### config.mk
export PLATFORM = ihp-sg13g2
export DESIGN_NAME = uart_parity_rx
export DESIGN_NICKNAME = d
export VERILOG_FILES = /design/src/rtl/uart_pkg.sv /design/src/rtl/sync_2ff.sv /design/src/rtl/uart_parity_rx.sv
export SDC_FILE = /design/constraint.sdc
export NUM_CORES = 1
export LEC_CHECK = 0
export ABC_AREA = 0
export BUFFER_PORTS_ARGS = -buffer_cell sg13g2_buf_4
export CELL_PAD_IN_SITES_DETAIL_PLACEMENT = 1
export CELL_PAD_IN_SITES_GLOBAL_PLACEMENT = 1
export CORE_MARGIN = 35
export CORE_UTILIZATION = 42
export DETAILED_ROUTE_END_ITERATION = 10
export PLACE_DENSITY_LB_ADDON = 0.1
export REMOVE_ABC_BUFFERS = 1
export SYNTH_ARGS = -nofsm -noshare
export SYNTH_HDL_FRONTEND = slang
export SYNTH_HIERARCHICAL = 1
export SYNTH_SLANG_ARGS = --single-unit
### constraint.sdc
create_clock -name clk -period 1.05 [get_ports clk]
set_input_delay 0.21 -clock clk [delete_from_list [all_inputs] [get_ports clk]]
set_output_delay 0.21 -clock clk [all_outputs]
set_load 0.05 [all_outputs]
### src/rtl/uart_pkg.sv
// Shared UART definitions for the receive and transmit sides of the
// parity-protected serial link.
//   rx_state_t      : receiver FSM state encoding
//   UART_IDLE_LEVEL : line level when no frame is in flight
//   parity_of()     : XOR-reduce a vector and fold in the odd/even selector
package uart_pkg;

  typedef enum logic [2:0] {
    IDLE,
    START,
    DATA,
    PARITY,
    STOP,
    BREAK
  } rx_state_t;

  localparam logic UART_IDLE_LEVEL = 1'b1;

  // Widest vector parity_of accepts; callers zero-extend narrower inputs,
  // which leaves the XOR unchanged.
  localparam int PAR_MAX_W = 16;

  // Returns 1 when the XOR of vec does not match the selected sense
  // (even: expect 0, odd: expect 1).
  function automatic logic parity_of(input logic [PAR_MAX_W-1:0] vec,
                                     input logic                 odd);
    return (^vec) ^ odd;
  endfunction

endpackage

### src/rtl/sync_2ff.sv
// Two-flop synchronizer for a single asynchronous input.
//   clk : destination clock
//   rst : synchronous active-high reset, loads both flops with RST_VAL
//   d   : asynchronous input
//   q   : synchronized output, 2 cycles behind d
module sync_2ff #(
  parameter logic RST_VAL = 1'b0
) (
  input  logic clk,
  input  logic rst,
  input  logic d,
  output logic q
);

  logic meta;

  always_ff @(posedge clk) begin
    if (rst) begin
      meta <= RST_VAL;
      q    <= RST_VAL;
    end else begin
      meta <= d;
      q    <= meta;
    end
  end

endmodule

### src/rtl/uart_parity_rx.sv
// UART receiver: start bit, DATA_BITS data bits (LSB first), one parity bit,
// one stop bit. Each frame ends with a one-cycle valid pulse carrying the
// word and the parity / framing error flags.
//   clk        : clock, rising edge
//   rst        : synchronous active-high reset
//   rx         : asynchronous serial input, idles high
//   data       : last received word, held until the next valid
//   valid      : one-cycle pulse per completed frame (errored frames too)
//   parity_err : parity mismatch, qualified by valid, held until next valid
//   frame_err  : stop bit sampled low, qualified by valid, held likewise
//   busy       : high from start detection until the FSM is back in IDLE
module uart_parity_rx
  import uart_pkg::*;
#(
  parameter int DATA_BITS    = 8,
  parameter int CLKS_PER_BIT = 16,
  parameter int PARITY_ODD   = 0
) (
  input  logic                 clk,
  input  logic                 rst,
  input  logic                 rx,
  output logic [DATA_BITS-1:0] data,
  output logic                 valid,
  output logic                 parity_err,
  output logic                 frame_err,
  output logic                 busy
);

  localparam int             CW   = $clog2(CLKS_PER_BIT);
  localparam int             IW   = $clog2(DATA_BITS);
  localparam logic [CW-1:0]  HALF = CW'(CLKS_PER_BIT / 2 - 1);
  localparam logic [CW-1:0]  FULL = CW'(CLKS_PER_BIT - 1);
  localparam logic [IW-1:0]  LAST = IW'(DATA_BITS - 1);
  localparam logic           ODD  = (PARITY_ODD != 0);

  logic                 rx_s;
  logic                 rx_d;
  rx_state_t            state;
  logic [CW-1:0]        cnt;
  logic [IW-1:0]        bit_idx;
  logic [DATA_BITS-1:0] shreg;
  logic                 acc;
  logic                 perr;

  sync_2ff #(.RST_VAL(UART_IDLE_LEVEL)) u_sync (
    .clk (clk),
    .rst (rst),
    .d   (rx),
    .q   (rx_s)
  );

  wire expired = (cnt == '0);

  always_ff @(posedge clk) begin
    if (rst) begin
      state      <= IDLE;
      cnt        <= '0;
      bit_idx    <= '0;
      shreg      <= '0;
      acc        <= 1'b0;
      perr       <= 1'b0;
      // Cleared (not idle level) so a line held low through reset cannot
      // look like a falling edge: rx_s must be seen high first.
      rx_d       <= 1'b0;
      data       <= '0;
      valid      <= 1'b0;
      parity_err <= 1'b0;
      frame_err  <= 1'b0;
      busy       <= 1'b0;
    end else begin
      rx_d  <= rx_s;
      valid <= 1'b0;
      case (state)
        IDLE: begin
          if (rx_d && !rx_s) begin
            cnt   <= HALF;
            state <= START;
            busy  <= 1'b1;
          end
        end
        START: begin
          if (!expired) begin
            cnt <= cnt - 1'b1;
          end else if (rx_s) begin
            // Line went back high by mid start bit: glitch, drop it.
            state <= IDLE;
            busy  <= 1'b0;
          end else begin
            acc     <= 1'b0;
            bit_idx <= '0;
            cnt     <= FULL;
            state   <= DATA;
          end
        end
        DATA: begin
          if (!expired) begin
            cnt <= cnt - 1'b1;
          end else begin
            shreg <= {rx_s, shreg[DATA_BITS-1:1]};
            acc   <= acc ^ rx_s;
            cnt   <= FULL;
            if (bit_idx == LAST) state <= PARITY;
            else                 bit_idx <= bit_idx + 1'b1;
          end
        end
        PARITY: begin
          if (!expired) begin
            cnt <= cnt - 1'b1;
          end else begin
            perr  <= parity_of(PAR_MAX_W'({acc, rx_s}), ODD);
            cnt   <= FULL;
            state <= STOP;
          end
        end
        STOP: begin
          if (!expired) begin
            cnt <= cnt - 1'b1;
          end else begin
            data       <= shreg;
            valid      <= 1'b1;
            parity_err <= perr;
            frame_err  <= ~rx_s;
            if (rx_s) begin
              state <= IDLE;
              busy  <= 1'b0;
            end else begin
              state <= BREAK;
            end
          end
        end
        BREAK: begin
          // Line held low past the stop bit; ignore it until it recovers.
          if (rx_s) begin
            state <= IDLE;
            busy  <= 1'b0;
          end
        end
        default: begin
          state <= IDLE;
          busy  <= 1'b0;
        end
      endcase
    end
  end

endmodule

==> impl_metrics.ini, run 1 <==
[final_layout]
seqCellArea_mm2 = 0.00172
n_fill_cell = 509
drive_above_1_share_pct = 19.4
n_antenna_cell = 0
multiInputGateArea_mm2 = 0.00145
finalNetCount = 315
stdcell_area_mm2 = 0.00434
syn_to_final_growth_pct = 33.4

[logic_synthesis]
ys_types = 24
synth_area_leader_cell = dfrbpq_1
synth_seq_cells = 35
seq_area_frac_synth_pct = 52.7
ys_warn_count = 4
synth.avg_cell_area_um2 = 15.8
synth.cell_area_mm2 = 0.00326
netlist_instances = 206
synth.top_cell.area_share_pct = 52.7
ys_top_cells_by_area = dfrbpq_1 53%, nand2_1 10%, a21oi_1 9.8%, a221oi_1 3.1%, nor2_1 2.5%

[setup_path]
start_kind = register
end_kind = register
ff2ff_setup_slack_ns = -0.07
path_depth = 7
crit_path_cell_trace = or4_1 > buf_4 > buf_1 > nor3_2 > buf_1 > nand3_1 > a21oi_1
cp.required_ns = 1.15
crit_family = simple AND/OR/NAND/NOR gates
criticalPathCategory = register to register
worst-path-buf-inv = 3
path_max_fanout = 6
cp.arrival_ns = 1.22
slowest_delay_ns = 0.23
cp_slowest_cell = or4_1
r2r_cells = 7
crit_top_cell = buf_1

[global_route]
grt_pass1_wl_um = 11000
antenna_found_initial = 0
track_usage_pct = 3.89
grt_max_degree = 9
grt-ovfl-total = 0
grt_pass1_vias = 1818

[floorplan]
die_h_um = 158
start_util_pct = 44.6
taps = 0
chipWidth_um = 158
core_area_mm2 = 0.00730
num_io_pins = 15
fp-row-count = 22
dieArea_mm2 = 0.0250

[status]
violations = setup timing
status = complete, but fails checks

[timing]
finalSetupTns_ns = -0.435
tightest_slew_ns = 0.171
slew_viol_final = 0
setup_slack_ns = -0.0731
fin_hold_ws_ns = 0.161
finalClockSkew_ns = 0.00646
fin_crit_ns = 1.12
drv_fanout = 0
setup_viol = 19
finalHoldViolations = 0
max_slew_margin_pct = 93.2
rsz0062_at_grt = true
period_share_pct = 107
fmax_mhz = 890

[placed_design]
pre_cts_ws_ns = -0.149
gp_congestion = 0.480
hpwl_um = 5180
place_area_mm2 = 0.00407
port_buffers = 14

[clock_network]
clk_pin_slew_ns = 0.04
clock-root-buffer = buf_4
h-tree-depth = 3
cts_tree = done
clk_latency_ns = 0.23
clockBufferDepth = 2
clock_sinks = 35
cts_buffers = 9

[drt]
drc = 0
vias = 1690
avgRoutedWirePerCell_um = 22.2
drt_iter0_markers = 96
wl_um = 7000
first_pass_iters = 4
ant_nets = 0
routed_via_density = 5.37

[hold_path]
min_path_type = input port to register
worstHoldPathCells = 2

[pwr]
peakVddDrop_v = 0.0131
powerDensity_mw_per_mm2 = 828
total_power_mw = 3.60
p_leak_nw = 173

[job]
maxCapViolations = 0
[synthesized netlist by cell type (all sizes together)]
library cell,instances
inv,6
mux2,1
a221oi,7
a21oi,35
tiehi,2
or2,4
nor3,8
or4,2
o21ai,6
nor2b,7
nor4,4
nand3,8
buf,11
nand3b,3
nand2b,2
nor2,11
nand2,45
xor2,1
dfrbpq,35
a21o,3
and2,5
[placed cells by master, fill, tap and decap left out]
cell type,count
a21o_1,3
a21oi_1,32
a21oi_2,3
a221oi_1,7
and2_1,5
buf_1,35
buf_2,17
buf_4,28
buf_8,2
dfrbpq_1,32
dfrbpq_2,3
inv_1,11
mux2_1,1
nand2_1,45
nand2b_1,2
nand3_1,8
nand3b_1,3
nor2_1,10
nor2_2,1
nor2b_1,6
nor2b_2,1
nor3_1,5
nor3_2,3
nor4_1,1
nor4_2,3
o21ai_1,6
or2_1,4
or4_1,2
tiehi,35
xor2_1,1
[per-stage QoR]
step | utilization, % | std cells
2_1_floorplan | - | 228
3_5_place_dp | 55.7 | 294
4_1_cts | 58.7 | 313
6_report | 59.5 | 315
5_1_grt | 59.5 | 315
3_3_place_gp | 55.7 | 294
[layer usage]
metal   vias up  wire length (um)  share of wire [%]  global-route usage, %
Metal1      916                 -                  -                      -
Metal2      758              3940                 56                   9.51
Metal3       16              3010                 43                   6.39
Metal4        0                57               0.81                      0
Metal5        -                 0                  0                      0
[flip-flops by register name, summed over array words and instances (netlist names)]
signal,cells
shreg,8
rx_d,1
data,8
parity_err,1
busy,1
cnt,4
frame_err,1
u_sync/meta,1
acc,1
u_sync/q,1
valid,1
perr,1
bit_idx,3
state,3
[final cells by class]
cell class | instances | area share [%]
sequential | 35 | 39.6
multi-input combinational | 152 | 33.3
timing repair buffer | 73 | 16.8
tie | 35 | 5.85
clock buffer | 9 | 3.01
inverter | 6 | 0.752
clock inverter | 5 | 0.627
[cell families after synthesis]
logic type / after synthesis / share of synthesized area, %
flip-flops: 35 / 52.7
XOR/XNOR: 1 / 0.446
multiplexers: 1 / 0.557
AO/OA/AOI/OAI: 51 / 15.7
other: 2 / 0.446
AND/OR/NAND/NOR: 99 / 26.3
buffers and inverters: 17 / 3.90
[power by group]
| group | switching [mW] | internal (mW) | total (mW) |
|---|---|---|---|
| sequential | 0.0442 | 1.91 | 1.96 |
| combinational | 0.523 | 0.454 | 0.977 |
| clock | 0.335 | 0.328 | 0.664 |
[worst paths after layout]
path | startpoint | to
worst min-delay path | rx | u_sync/meta$_SDFF_PP1_
worst min register to register | u_sync/meta$_SDFF_PP1_ | u_sync/q$_SDFF_PP1_
worst max-delay path | cnt[3]$_SDFFE_PP0P_ | bit_idx[1]$_SDFFE_PP0P_
worst max register to register | cnt[3]$_SDFFE_PP0P_ | bit_idx[1]$_SDFFE_PP0P_
[timing repair]
action,in CTS,in global routing
setup buffers,5,3
hold buffers,0,0
pin swaps,8,5
setup endpoints to repair,26,32
gates resized for setup,8,11
endpoints found under the hold margin,0,0
Power figures use the tool's default switching activity.
==> run 2: changes to the inputs <==
--- a/config.mk
+++ b/config.mk
@@ -14,6 +14,7 @@
 export DETAILED_ROUTE_END_ITERATION = 10
 export PLACE_DENSITY_LB_ADDON = 0.1
 export REMOVE_ABC_BUFFERS = 1
+export SKIP_CTS_REPAIR_TIMING = 1
 export SYNTH_ARGS = -nofsm -noshare
 export SYNTH_HDL_FRONTEND = slang
 export SYNTH_HIERARCHICAL = 1
==> impl_metrics.ini, run 2 (same netlist as run 1, synthesis figures left out) <==
[clock_network]
h-tree-depth = 3
clockBufferDepth = 2
cts_tree = done
clk_pin_slew_ns = 0.04
clock-root-buffer = buf_4
cts_buffers = 9
clock_sinks = 35
clk_latency_ns = 0.23

[timing]
slew_viol_final = 0
fmax_mhz = 892
finalHoldViolations = 0
setup_viol = 22
tightest_slew_ns = 0.182
period_share_pct = 107
max_slew_margin_pct = 92.7
fin_crit_ns = 1.12
fin_hold_ws_ns = 0.164
drv_fanout = 0
finalClockSkew_ns = 0.00610
setup_slack_ns = -0.0708
finalSetupTns_ns = -0.518
rsz0062_at_grt = true

[global_route]
grt_max_degree = 9
track_usage_pct = 3.81
grt_pass1_vias = 1779
antenna_found_initial = 0
grt-ovfl-total = 0
grt_pass1_wl_um = 10700

[drt]
avgRoutedWirePerCell_um = 21.8
routed_via_density = 5.40
wl_um = 6820
wl_metal4_um = 139
first_pass_iters = 4
drt_iter0_markers = 84
vias = 1684
wl_metal2_um = 3750
drc = 0
dr_wl_metal3_um = 2930
ant_nets = 0

[pwr]
powerDensity_mw_per_mm2 = 830
peakVddDrop_v = 0.00660
combPwrFrac_pct = 26.6
intPower_mw = 2.69
p_sw_mw = 0.879
clockPowerShare_pct = 18.5
p_leak_nw = 177
sw_frac_of_total_pct = 24.6
seqPwrFrac_pct = 54.8

[final_layout]
reg_top3 = data: 8 flops, shreg: 8 flops, cnt: 4 flops
final_common_cell = nand2_1
n_fill_cell = 507
stdcell_area_mm2 = 0.00430
finalNonFillerCells = 312
syn_to_final_growth_pct = 32.2
finalNetCount = 312
n_antenna_cell = 0
utilization_pct = 58.9
final_cell_mix = 45 x nand2_1, 35 x tiehi, 34 x buf_1
drive_above_1_share_pct = 17.3

[placed_design]
port_buffers = 14
hpwl_um = 5180
gp_congestion = 0.480
place_inst = 294
place_area_mm2 = 0.00407

[setup_path]
cp.arrival_ns = 1.22
criticalPathCategory = register to register
path_max_fanout = 6
cp.required_ns = 1.15
end_kind = register
start_kind = register

[floorplan]
chipWidth_um = 158
dieArea_mm2 = 0.0250
taps = 0
core_area_mm2 = 0.00730
num_io_pins = 15
fp-row-count = 22
die_h_um = 158
start_util_pct = 44.6

[hold_path]
min_path_type = input port to register

[status]
violations = setup timing
status = complete, but fails checks

[job]
maxCapViolations = 0
[run 2: cell count changes in the layout (fill, tap and decap cells not counted), sizes merged]
cell,delta
buf,-3
[run 2: cell type report]
class                           count  area (um^2)  area share (%)
Multi-Input combinational cell    152         1420            32.9
Tie cell                           35          254            5.90
Inverter                            6         32.7           0.759
Clock inverter                      5         27.2           0.633
Clock buffer                        9          131            3.04
Sequential cell                    35         1720            40.0
Timing Repair Buffer               70          720            16.7
[run 2: power by group through the flow]
stage,Sequential [mW],Combinational (mW),Clock (mW)
after global routing,1.96,1.05,0.737
after CTS,1.95,0.886,0.676
after detailed placement,1.97,0.878,0
after floorplan,2.03,0.402,0
after global placement,1.97,0.851,0
final,1.96,0.952,0.662
[run 2: path summary, 6_finish.rpt]
check / from / end / slack (ns) / cells past startpoint
worst max-delay path: cnt[0]$_SDFFE_PP0P_ / bit_idx[1]$_SDFFE_PP0P_ / -0.07 / 7
worst min-delay path: rx / u_sync/meta$_SDFF_PP1_ / 0.16 / 2
worst max register to register: cnt[0]$_SDFFE_PP0P_ / bit_idx[1]$_SDFFE_PP0P_ / -0.07 / 7
worst min register to register: u_sync/meta$_SDFF_PP1_ / u_sync/q$_SDFF_PP1_ / 0.29 / 1
[run 2: layer usage]
layer | part of all wire [%] | global-route usage (%) | vias up
Metal5 | 0 | 0 | -
Metal4 | 2.0 | 0 | 0
Metal3 | 43 | 6.26 | 31
Metal2 | 55 | 9.29 | 742
Metal1 | - | - | 911
[run 2: worst max-delay path, stage by stage (launching register included)]
cell and delay, ns:
dfrbpq_1 0.18, or4_1 0.24, buf_4 0.11, buf_1 0.07, nor3_2 0.12, buf_1 0.11, nand3_1 0.09, a21oi_1 0.08
[run 2: per-stage QoR]
step	worst slack [ns]	power (mW)
finish	-0.0708	3.57
global placement	-0.0742	2.82
global route	-0.134	3.75
CTS	-0.161	3.51
floorplan	-0.121	2.43
detailed placement	-0.149	2.85
==> run 3: changes to the inputs <==
--- a/config.mk
+++ b/config.mk
@@ -9,6 +9,7 @@
 export BUFFER_PORTS_ARGS = -buffer_cell sg13g2_buf_4
 export CELL_PAD_IN_SITES_DETAIL_PLACEMENT = 1
 export CELL_PAD_IN_SITES_GLOBAL_PLACEMENT = 1
+export CORE_ASPECT_RATIO = 1.5
 export CORE_MARGIN = 35
 export CORE_UTILIZATION = 42
 export DETAILED_ROUTE_END_ITERATION = 10
==> impl_metrics.ini, run 3 (same netlist as run 1, synthesis figures left out) <==
[status]
status = complete, but fails checks
violations = setup timing

[floorplan]
chipWidth_um = 142
fp-row-count = 27
die_h_um = 178
dieArea_mm2 = 0.0252
core_area_mm2 = 0.00730
num_io_pins = 15
start_util_pct = 44.6
taps = 0

[placed_design]
hpwl_um = 5620
port_buffers = 14
pre_cts_ws_ns = -0.0991
place_inst = 290
gp_congestion = 0.477
place_area_mm2 = 0.00402

[pwr]
clockPowerShare_pct = 18.3
intPower_mw = 2.71
p_sw_mw = 0.897
combPwrFrac_pct = 27.2
sw_frac_of_total_pct = 24.8
powerDensity_mw_per_mm2 = 807
p_leak_nw = 166
peakVddDrop_v = 0.0106
seqPwrFrac_pct = 54.5

[global_route]
grt_max_degree = 9
grt_pass1_wl_um = 11100
grt_pass1_vias = 1705
grt-ovfl-total = 0
antenna_found_initial = 0
track_usage_pct = 3.92

[timing]
fmax_mhz = 869
setup_slack_ns = -0.100
finalClockSkew_ns = 0.00443
tightest_slew_ns = 0.209
finalHoldViolations = 0
fin_crit_ns = 1.15
setup_viol = 25
drv_fanout = 0
finalSetupTns_ns = -1.33
rsz0062_at_grt = true
max_slew_margin_pct = 91.7
period_share_pct = 110
slew_viol_final = 0

[clock_network]
cts_tree = done
clock-root-buffer = buf_4
cts_buffers = 9
clk_pin_slew_ns = 0.04
clk_latency_ns = 0.22
clockBufferDepth = 2
h-tree-depth = 3
clock_sinks = 35

[final_layout]
multiInputGateArea_mm2 = 0.00155
finalNetCount = 313
n_fill_cell = 499
reg_top3 = data: 8 flops, shreg: 8 flops, cnt: 4 flops
seqCellArea_mm2 = 0.00172
final_cell_mix = 35 x tiehi, 34 x nand2_1, 33 x buf_1
syn_to_final_growth_pct = 37.5
final_common_cell = tiehi
n_antenna_cell = 0
finalNonFillerCells = 313
stdcell_area_mm2 = 0.00448
drive_above_1_share_pct = 27.2

[drt]
wl_metal4_um = 217
routed_via_density = 5.54
drc = 0
vias = 1735
wl_um = 7510
dr_wl_metal3_um = 2550
ant_nets = 0
wl_metal2_um = 4740
first_pass_iters = 4
avgRoutedWirePerCell_um = 24.0
drt_iter0_markers = 90

[hold_path]
min_path_type = input port to register

[setup_path]
cp.arrival_ns = 1.25
cp.required_ns = 1.15
criticalPathCategory = register to register
end_kind = register
path_max_fanout = 8
start_kind = register

[job]
maxCapViolations = 0
run 3: worst max-delay path, cell delays in order, from the launching register on:
cell	delay (ns)
dfrbpq_2	0.19
or4_1	0.26
buf_1	0.11
nor4_2	0.11
buf_2	0.12
buf_8	0.09
nand2_2	0.06
a21oi_2	0.07
run 3: through the flow:
stage          hold slack [ns]  util (%)  total power [mW]
2_1_floorplan            0.263         -              2.43
3_3_place_gp             0.276      55.1              2.74
3_5_place_dp             0.285      55.1              2.79
4_1_cts                  0.127      57.2              3.45
5_1_grt                  0.131      61.3              3.77
6_report                 0.142      61.3              3.61
run 3: cell type report:
type                            count  share of cell area [%]
Sequential cell                    35                    38.5
Multi-Input combinational cell    152                    34.7
Timing Repair Buffer               71                    16.9
Tie cell                           35                    5.67
Clock buffer                        9                    2.92
Inverter                            6                   0.730
Clock inverter                      5                   0.608
run 3: per-layer routing:
metal   up-vias  share of wire (%)  track usage [%]
Metal5        -                  0                0
Metal4        0                2.9                0
Metal3       38                 34             4.80
Metal2      785                 63             11.6
Metal1      912                  -                -
run 3: worst paths after layout:
| check | start | to | slack (ns) | cells after the start |
|---|---|---|---|---|
| setup / recovery | cnt[0]$_SDFFE_PP0P_ | data[7]$_SDFFE_PP0P_ | -0.10 | 7 |
| hold / removal | rst | rx_d$_SDFF_PP0_ | 0.14 | 2 |
| hold reg to reg | u_sync/meta$_SDFF_PP1_ | u_sync/q$_SDFF_PP1_ | 0.30 | 1 |
| setup reg to reg | cnt[0]$_SDFFE_PP0P_ | data[7]$_SDFFE_PP0P_ | -0.10 | 7 |
run 3: power groups by stage:
stage               Sequential, mW  Clock (mW)  Combinational, mW
finish                        1.97       0.662              0.981
global route                  1.97       0.731               1.06
floorplan                     2.03           0              0.402
CTS                           1.96       0.673              0.816
global placement              1.98           0              0.765
detailed placement            1.98           0              0.813
